`config.mk`:
```
export PLATFORM = ihp-sg13g2
export DESIGN_NAME = sparc_decode
export DESIGN_NICKNAME = d
export VERILOG_FILES = /design/src/rtl/sparc_decode.sv
export SDC_FILE = /design/constraint.sdc
export NUM_CORES = 1
export LEC_CHECK = 0
export ABC_AREA = 1
export BUFFER_PORTS_ARGS = -buffer_cell sg13g2_buf_4
export CAP_MARGIN = 20
export CORE_MARGIN = 22
export CORE_UTILIZATION = 45
export DETAILED_ROUTE_END_ITERATION = 10
export PLACE_DENSITY = 0.72
export SLEW_MARGIN = 10
export SYNTH_ARGS = -nofsm -noshare
export SYNTH_HDL_FRONTEND = slang
export SYNTH_SLANG_ARGS = --single-unit
```
`constraint.sdc`:
```
create_clock -name clk -period 3.04 [get_ports clk]
set_clock_uncertainty 0.15 [all_clocks]
set_input_delay 0.152 -clock clk [delete_from_list [all_inputs] [get_ports clk]]
set_output_delay 0.152 -clock clk [all_outputs]
set_load 0.01 [all_outputs]
```
`src/rtl/sparc_decode.sv`:
```
// sparc_decode: decode stage of the Sparcy SPARC V8 pipeline.
// Takes fetched words over valid/ready, splits out the format fields, forms the
// immediate and presents one registered bundle (plus rf read addresses) to execute.
// Optional feature: define SPARCY_DECODE_SCOREBOARD_EN to add the per-register busy
// scoreboard that stalls read-after-write hazards until writeback.
module sparc_decode #(
  parameter int INST_SIZE     = 32,
  parameter int REG_BITS_SIZE = 5,
  parameter int NO_OF_REG     = 32
) (
  input  logic                     clk,
  input  logic                     reset,
  input  logic                     if_valid,
  input  logic [INST_SIZE-1:0]     if_inst,
  input  logic [INST_SIZE-1:0]     if_pc,
  output logic                     if_ready,
  input  logic                     flush,
  output logic                     id_valid,
  input  logic                     id_ready,
  output logic [INST_SIZE-1:0]     id_pc,
  output logic [1:0]               id_op,
  output logic [5:0]               id_op3,
  output logic [REG_BITS_SIZE-1:0] id_rd,
  output logic [REG_BITS_SIZE-1:0] rf_rs1,
  output logic [REG_BITS_SIZE-1:0] rf_rs2,
  output logic [INST_SIZE-1:0]     id_imm,
  output logic                     id_use_imm,
  output logic                     id_writes_rd,
  output logic                     id_illegal,
  input  logic                     wb_valid,
  input  logic [REG_BITS_SIZE-1:0] wb_rd
);

  typedef struct packed {
    logic [INST_SIZE-1:0]     pc;
    logic [1:0]               op;
    logic [5:0]               op3;
    logic [REG_BITS_SIZE-1:0] rd;
    logic [REG_BITS_SIZE-1:0] rs1;
    logic [REG_BITS_SIZE-1:0] rs2;
    logic [INST_SIZE-1:0]     imm;
    logic                     use_imm;
    logic                     writes_rd;
    logic                     illegal;
  } bundle_t;

  // simm13 of the arithmetic/memory formats, sign-extended to a full word
  function automatic logic signed [INST_SIZE-1:0] sext_simm13(input logic [12:0] f);
    return {{(INST_SIZE-13){f[12]}}, f};
  endfunction

  // Bicc word displacement: sign-extend disp22, then scale to a byte offset
  function automatic logic signed [INST_SIZE-1:0] sext_disp22_x4(input logic [21:0] f);
    return {{(INST_SIZE-24){f[21]}}, f, 2'b00};
  endfunction

  bundle_t dec;
  logic    dec_rd_read;     // store: rd supplies the store data, so it is a source
  bundle_t bundle_q, bundle_d;
  logic    id_valid_q, id_valid_d;
  logic    hazard;
  logic    fire;

  // Field extraction and immediate formation for the word fetch is presenting
  always_comb begin
    dec         = '0;
    dec_rd_read = 1'b0;
    dec.pc      = if_pc;
    dec.op      = if_inst[31:30];
    dec.rd      = REG_BITS_SIZE'(if_inst[29:25]);
    case (if_inst[31:30])
      2'b01: begin
        dec.rd        = REG_BITS_SIZE'(15);
        dec.writes_rd = 1'b1;
        dec.imm       = INST_SIZE'({if_inst[29:0], 2'b00});
        dec.use_imm   = 1'b1;
      end
      2'b00: begin
        dec.op3 = {3'b000, if_inst[24:22]};
        case (if_inst[24:22])
          3'b100: begin
            dec.imm       = INST_SIZE'({if_inst[21:0], 10'b0});
            dec.use_imm   = 1'b1;
            dec.writes_rd = (if_inst[29:25] != 5'd0);
          end
          3'b010: begin
            dec.imm = sext_disp22_x4(if_inst[21:0]);
          end
          default: begin
            dec.illegal = 1'b1;
          end
        endcase
      end
      default: begin
        dec.op3 = if_inst[24:19];
        dec.rs1 = REG_BITS_SIZE'(if_inst[18:14]);
        if (if_inst[13]) begin
          dec.imm     = sext_simm13(if_inst[12:0]);
          dec.use_imm = 1'b1;
        end else begin
          dec.rs2 = REG_BITS_SIZE'(if_inst[4:0]);
        end
        if (if_inst[31:30] == 2'b11 && if_inst[21]) begin
          dec_rd_read = 1'b1;
        end else begin
          dec.writes_rd = (if_inst[29:25] != 5'd0);
        end
      end
    endcase
  end

`ifdef SPARCY_DECODE_SCOREBOARD_EN
  logic [NO_OF_REG-1:0] busy_q, busy_d;

  // rs2 is zero for immediate forms and r0 is never busy, so it can be tested unconditionally
  assign hazard = if_valid &&
                  (busy_q[dec.rs1] || busy_q[dec.rs2] || (dec_rd_read && busy_q[dec.rd]));

  // Busy update: writeback and flush clear, accepted writers set (set wins on a tie)
  always_comb begin
    busy_d = busy_q;
    if (wb_valid) begin
      busy_d[wb_rd] = 1'b0;
    end
    if (flush && id_valid_q && bundle_q.writes_rd) begin
      busy_d[bundle_q.rd] = 1'b0;
    end
    if (fire && dec.writes_rd) begin
      busy_d[dec.rd] = 1'b1;
    end
    busy_d[0] = 1'b0;
  end

  // Busy vector register
  always_ff @(posedge clk) begin
    if (reset) begin
      busy_q <= '0;
    end else begin
      busy_q <= busy_d;
    end
  end
`else
  logic unused_sb;
  assign unused_sb = wb_valid ^ (^wb_rd) ^ dec_rd_read ^ (NO_OF_REG == 0);
  assign hazard    = 1'b0;
`endif

  assign if_ready = !flush && (!id_valid_q || id_ready) && !hazard;
  assign fire     = if_valid && if_ready;

  // Output register: load on accept, hold otherwise; flush beats the consume handshake
  always_comb begin
    bundle_d   = bundle_q;
    id_valid_d = id_valid_q;
    if (fire) begin
      bundle_d = dec;
    end
    if (flush) begin
      id_valid_d = 1'b0;
    end else if (fire) begin
      id_valid_d = 1'b1;
    end else if (id_ready) begin
      id_valid_d = 1'b0;
    end
  end

  // Decoded bundle and valid flops
  always_ff @(posedge clk) begin
    if (reset) begin
      id_valid_q <= 1'b0;
      bundle_q   <= '0;
    end else begin
      id_valid_q <= id_valid_d;
      bundle_q   <= bundle_d;
    end
  end

  assign id_valid     = id_valid_q;
  assign id_pc        = bundle_q.pc;
  assign id_op        = bundle_q.op;
  assign id_op3       = bundle_q.op3;
  assign id_rd        = bundle_q.rd;
  assign rf_rs1       = bundle_q.rs1;
  assign rf_rs2       = bundle_q.rs2;
  assign id_imm       = bundle_q.imm;
  assign id_use_imm   = bundle_q.use_imm;
  assign id_writes_rd = bundle_q.writes_rd;
  assign id_illegal   = bundle_q.illegal;

endmodule

```
==> flow_metrics.py, run 1 <==
metrics = {
    "place": {
        "gp_congestion": 0.5923,
        "hpwl_mm": 16.88,
        "dpl_cell_area_um2": 11220,
        "post-place-cells": 816,
        "portBuffers": 160,
    },
    "synth": {
        "muxShareOfSynthArea_pct": 0,
        "synth.avg_cell_area_um2": 15.30,
        "netlist_area_um2": 8537,
        "synth_cells": 558,
        "synth-compound-area-share_pct": 15.73,
        "synth_top_area_share_pct": 52.22,
        "yosys.area.top_type": "dfrbpq_1",
        "synth_comb_area_leader": "simple AND/OR/NAND/NOR gates",
        "yosysWarnings": 1,
        "synthSimpleGateAreaFrac_pct": 20.34,
        "synthTopCellsByArea": "dfrbpq_1, a21oi_1, nand2_1, o21ai_1, nor2_1",
        "ys_ff_latch": 91,
        "synthXorXnorAreaFrac_pct": 0,
        "ys_types": 21,
        "yosysSeqAreaShare_pct": 52.22,
    },
    "power_and_ir_drop": {
        "internal_power_uw": 2305,
        "pwr-share-clk_pct": 25.0,
        "power.leakage_uw": 0.4738,
        "sw_frac_of_total_pct": 17.87,
        "peakVddDrop_mv": 3.718,
        "combPwrFrac_pct": 13.5,
        "power_frac_seq_pct": 61.5,
        "power.density_nw_per_um2": 218.8,
        "p_switching_uw": 501.5,
    },
    "route": {
        "first_pass_iters": 4,
        "ant_nets": 0,
        "drc_errors": 0,
        "drt-total-wl_mm": 21.90,
        "dr_wl_metal3_mm": 9.359,
        "post_drt_wl_per_cell_um": 24.04,
        "drt_iter0_drc": 232,
        "metal2_length_mm": 11.84,
        "num_vias": 4678,
        "wl_metal4_um": 680,
        "viasPerCell": 5.135,
    },
    "cells_and_area": {
        "nets": 983,
        "n_antenna_cell": 0,
        "fin_area_um2": 12830,
        "stdcell_count": 911,
        "syn_to_final_growth_pct": 50.27,
        "utilization_pct": 68.67,
        "drive_gt1_share_pct": 21.30,
    },
    "die": {
        "coreArea_um2": 18680,
        "die-area_um2": 33030,
        "dieHeight_um": 181.7,
        "io_pins": 167,
        "die_w_um": 181.7,
        "initial_core_util_pct": 45.70,
        "tap_cells": 0,
        "rows": 36,
    },
    "sta": {
        "drv_fanout": 1,
        "period_share_pct": 65.18,
        "fmax_mhz": 504.7,
        "tns_ns": 0,
        "setup_viol": 0,
        "report.final.slew_viol_count": 0,
        "hold_viol_final": 0,
        "tightest_slew_ns": 0.3725,
        "rsz0062_at_grt": "false",
        "min_period_ns": 1.981,
        "slew_headroom_pct": 85.14,
    },
    "global_route": {
        "grt_pass1_wl_mm": 33.83,
        "track_usage_pct": 9.062,
        "antenna_found_initial": 0,
        "grt.overflow.total": 0,
        "grt_pass1_vias": 4772,
        "grt_max_degree": 17,
    },
    "clock_tree": {
        "path_clk_slew_ns": 0.03,
        "cts_setup_buffers": 0,
        "root_buffer": "buf_4",
        "clockBufferDepth": 2,
        "clock-sinks": 91,
        "cts_tree": "done",
        "htreeDepth": 4,
        "cts_inserted_buffers": 17,
        "clkLatencyLatePin_ns": 0.34,
    },
    "run_status": {
        "failed_checks": "fanout limit",
        "status": "finished, violations left",
    },
    "min_path": {
        "hold_path.class": "primary input to register",
        "min_path_cells": 5,
    },
    "worst_setup_path": {
        "cp_max_fo": 8,
        "ff2ff_path_depth": 8,
        "worst_setup_path_end_kind": "register",
        "crit_path_start_kind": "primary input",
        "critical_path_class": "primary input to register",
        "cp.required_ns": 3.11,
        "worst_ep_arrival_time_ns": 2.05,
    },
    "run": {
        "drv_cap": 0,
    },
}
## per-layer routing
layer	vias up	track usage (%)	share of wire [%]
Metal4	3	0	3.1
Metal3	110	13.50	43
Metal1	2476	-	-
Metal2	2089	23.98	54
Metal5	-	0	0.096
## Yosys cell counts
master    count
nand2_1      89
nand3_1      27
inv_2         1
dfrbpq_1     91
buf_4        11
buf_1         8
inv_1        56
nand2b_1     10
nor4_1        1
a21oi_1      86
nor2b_1       7
buf_8        16
inv_4         2
nor2_1       60
o21ai_1      62
nor3_1        9
nand2_2       4
tiehi         1
nor2_2        8
buf_2         7
nor3_2        2
## cell usage in the layout, fill, tap and decap left out
| cell type | count |
|---|---|
| a21oi_1 | 86 |
| buf_1 | 50 |
| buf_4 | 161 |
| buf_8 | 16 |
| dfrbpq_1 | 91 |
| dlygate4sd3_1 | 73 |
| inv_1 | 61 |
| inv_2 | 1 |
| inv_4 | 2 |
| nand2_1 | 89 |
| nand2_2 | 4 |
| nand2b_1 | 10 |
| nand3_1 | 27 |
| nor2_1 | 60 |
| nor2_2 | 8 |
| nor2b_1 | 7 |
| nor3_1 | 9 |
| nor3_2 | 2 |
| nor4_1 | 1 |
| o21ai_1 | 62 |
| tiehi | 91 |
## registers in the layout, summed over array words and instances (netlist names)
register      count
id_illegal        1
id_imm           32
id_op             2
id_op3            6
id_pc            32
id_rd             5
id_use_imm        1
id_valid          1
id_writes_rd      1
rf_rs1            5
rf_rs2            5
## final cells by class
type                    count  area [um2]
fillers                   887        5853
flip-flops and latches     91        4458
repair buffers            283        3877
multi-input cells         365        3079
tie cells                  91       660.4
clock buffers              17       391.9
inverters                  59       333.9
clock inverters             5       27.22
## logic make-up (layout without fill, tap and decap cells)
logic type / count (synthesis) / count (layout)
buffers and inverters: 101 / 364
AND/OR/NAND/NOR: 217 / 217
flip-flops: 91 / 91
other: 1 / 91
AO/OA/AOI/OAI: 148 / 148
## metrics by stage
stage	total power (uW)	hold slack, ns	worst slack (ns)
CTS	2827	0.01326	1.032
global placement	2051	0.1272	1.449
floorplan	1895	0.1068	2.017
global route	2910	0.01818	0.9375
finish	2806	0.02717	1.059
detailed placement	2058	0.1334	1.411
## power by group through the flow
stage | Clock (uW) | Sequential [uW] | Combinational (uW)
after floorplan | 0 | 1750 | 146
after global placement | 0 | 1740 | 311
after detailed placement | 0 | 1740 | 316
after CTS | 724 | 1730 | 377
after global routing | 765 | 1730 | 416
final | 701 | 1730 | 380
## worst max-delay path, cell delays in order
cell	delay, ns
dlygate4sd3_1	0.37
buf_4	0.09
inv_1	0.05
nand3_1	0.32
buf_1	0.18
nor2_2	0.16
buf_1	0.20
nand2_1	0.08
a21oi_1	0.07
dlygate4sd3_1	0.37
## worst paths after layout
check / start / to / slack (ns)
worst max-delay path: flush / rf_rs2[4]$_SDFFE_PP0P_ / 1.06
worst max register to register: id_valid$_SDFFE_PP0P_ / rf_rs2[4]$_SDFFE_PP0P_ / 1.15
worst min register to register: id_pc[7]$_SDFFE_PP0P_ / id_pc[7]$_SDFFE_PP0P_ / 0.14
worst min-delay path: if_inst[31] / id_op3[4]$_SDFFE_PP0P_ / 0.03
## what timing repair did
item	in CTS	in global routing
hold endpoints to repair	89	0
endpoints found under the setup margin	0	0
hold buffers	73	0
gates resized for setup	0	0
No activity file was read; power rests on OpenSTA's default activity.
==> run 2, diff against run 1 <==
==> constraint.sdc (replaced) <==
create_clock -name clk -period 1.9 [get_ports clk]
set_clock_uncertainty 0.15 [all_clocks]
set_input_delay 0.095 -clock clk [delete_from_list [all_inputs] [get_ports clk]]
set_output_delay 0.095 -clock clk [all_outputs]
set_load 0.01 [all_outputs]
==> run 2 against run 1 <==
The flow still finishes with violations (fanout limit). Critical path type is now register to register. Sequential share of layout area decreased by 0.35 points. Sequential power increased by 60%. Critical path depth decreased by 2. Clock-buffer cell count unchanged. Hold slack improved by 0.013 ns. Final cell count increased by 1.1%. Highest routed layer is now Metal4. Non-clock buffer count increased by 10. Final area increased by 1.0%. First-iteration DRC count decreased by 9.5%.
==> flow_metrics.py, run 2 (synthesis gave the netlist of run 1 again) <==
metrics = {
    "power_and_ir_drop": {
        "power.density_nw_per_um2": 348.4,
        "p_total_uw": 4514,
        "power.leakage_uw": 0.4696,
        "p_switching_uw": 817.1,
        "internal_power_uw": 3696,
        "sw_frac_of_total_pct": 18.10,
        "peakVddDrop_mv": 4.183,
        "power_frac_seq_pct": 61.2,
        "combPwrFrac_pct": 13.7,
        "pwr-share-clk_pct": 25.1,
    },
    "die": {
        "io_pins": 167,
        "tap_cells": 0,
        "initial_core_util_pct": 45.70,
        "die-area_um2": 33030,
        "rows": 36,
        "die_w_um": 181.7,
        "dieHeight_um": 181.7,
        "coreArea_um2": 18680,
    },
    "worst_setup_path": {
        "crit_path_start_kind": "register",
        "cp_max_fo": 8,
        "cp.required_ns": 1.97,
        "worst_setup_path_end_kind": "register",
        "worst_ep_arrival_time_ns": 1.78,
        "critical_path_class": "register to register",
    },
    "clock_tree": {
        "root_buffer": "buf_4",
        "clockBufferDepth": 2,
        "cts_inserted_buffers": 17,
        "htreeDepth": 4,
        "cts_resized": 0,
        "cts_tree": "done",
        "clkLatencyLatePin_ns": 0.34,
        "path_clk_slew_ns": 0.04,
        "clock-sinks": 91,
    },
    "route": {
        "ant_nets": 0,
        "drt_iter0_drc": 210,
        "num_vias": 4670,
        "drt-total-wl_mm": 22.39,
        "post_drt_wl_per_cell_um": 24.31,
        "viasPerCell": 5.071,
        "first_pass_iters": 4,
        "drc_errors": 0,
    },
    "place": {
        "dpl_cell_area_um2": 11240,
        "hpwl_mm": 17.26,
        "portBuffers": 160,
        "gp_congestion": 0.5922,
    },
    "global_route": {
        "antenna_found_initial": 0,
        "track_usage_pct": 9.240,
        "grt_pass1_vias": 4833,
        "grt_max_degree": 17,
        "grt.overflow.total": 0,
        "grt_pass1_wl_mm": 34.19,
    },
    "cells_and_area": {
        "drive_gt1_share_pct": 21.17,
        "nets": 993,
        "syn_to_final_growth_pct": 51.77,
        "layout_common_cells": "buf_4, dfrbpq_1, tiehi, nand2_1, a21oi_1",
        "fin_area_um2": 12960,
        "final_common_cell": "buf_4",
        "n_antenna_cell": 0,
    },
    "sta": {
        "min_period_ns": 1.709,
        "drv_fanout": 1,
        "fmax_mhz": 585.2,
        "setup_viol": 0,
        "slew_headroom_pct": 87.91,
        "rsz0062_at_grt": "false",
        "tns_ns": 0,
        "hold_viol_final": 0,
        "tightest_slew_ns": 0.3031,
        "period_share_pct": 89.94,
        "report.final.slew_viol_count": 0,
    },
    "run_status": {
        "failed_checks": "fanout limit",
        "status": "finished, violations left",
    },
    "min_path": {
        "hold_path.class": "primary input to register",
    },
    "run": {
        "drv_cap": 0,
    },
}
## run 2: changes by cell type in the layout (fill, tap and decap cells not counted), sizes merged
| cell | previous run | this run |
|---|---|---|
| buf | 227 | 231 |
| dlygate4sd3 | 73 | 79 |
## run 2: worst max-delay path: stages, from the launching register on
cell and delay (ns):
dfrbpq_1 0.22, nand2_2 0.07, nand3_1 0.05, buf_1 0.18, buf_1 0.21, buf_1 0.20, a21oi_1 0.07, a21oi_1 0.08
dlygate4sd3_1 0.37
## run 2: what timing repair did
| item | in CTS | in global routing |
|---|---|---|
| setup endpoints to repair | 0 | 5 |
| hold buffers | 79 | 0 |
| setup buffers | 0 | 1 |
| hold endpoints to repair | 91 | 0 |
## run 2: worst paths after layout
check	from	to	slack (ns)	depth (start not counted)
max	id_valid$_SDFFE_PP0P_	id_imm[3]$_SDFFE_PP0P_	0.19	8
min	id_ready	id_imm[19]$_SDFFE_PP0P_	0.04	5
max reg2reg	id_valid$_SDFFE_PP0P_	id_imm[3]$_SDFFE_PP0P_	0.19	8
min reg2reg	id_pc[7]$_SDFFE_PP0P_	id_pc[7]$_SDFFE_PP0P_	0.14	2
## run 2: area by class of cell
| class | instances | area, um2 |
|---|---|---|
| fill | 873 | 5724 |
| tie | 91 | 660.4 |
| clock inverter | 5 | 27.22 |
| sequential | 91 | 4458 |
| timing repair buffer | 293 | 4006 |
| multi-input combinational | 365 | 3079 |
| inverter | 59 | 333.9 |
| clock buffer | 17 | 391.9 |
## run 2: routing by layer
metal | vias up | track usage (%) | routed length [um]
Metal5 | - | 0 | 0
Metal4 | 0 | 0 | 382
Metal3 | 99 | 13.52 | 9234
Metal2 | 2075 | 24.77 | 12770
Metal1 | 2496 | - | -
## run 2: power by group through the flow
| stage | sequential [uW] | combinational (uW) | clock [uW] |
|---|---|---|---|
| 3_5_place_dp | 2790 | 506 | 0 |
| 3_3_place_gp | 2780 | 499 | 0 |
| 6_report | 2760 | 619 | 1130 |
| 4_1_cts | 2760 | 613 | 1160 |
| 5_1_grt | 2770 | 676 | 1230 |
| 2_1_floorplan | 2800 | 233 | 0 |
## run 2: per-stage QoR
stage	hold WS (ns)	setup slack (ns)	std cells	util, %
floorplan	0.04976	0.8771	648	-
global placement	0.1183	0.4185	819	60.17
detailed placement	0.1260	0.3799	819	60.17
CTS	0.005473	0.01350	920	69.32
global route	0.03481	0.07355	921	69.36
finish	0.04015	0.1911	921	69.36
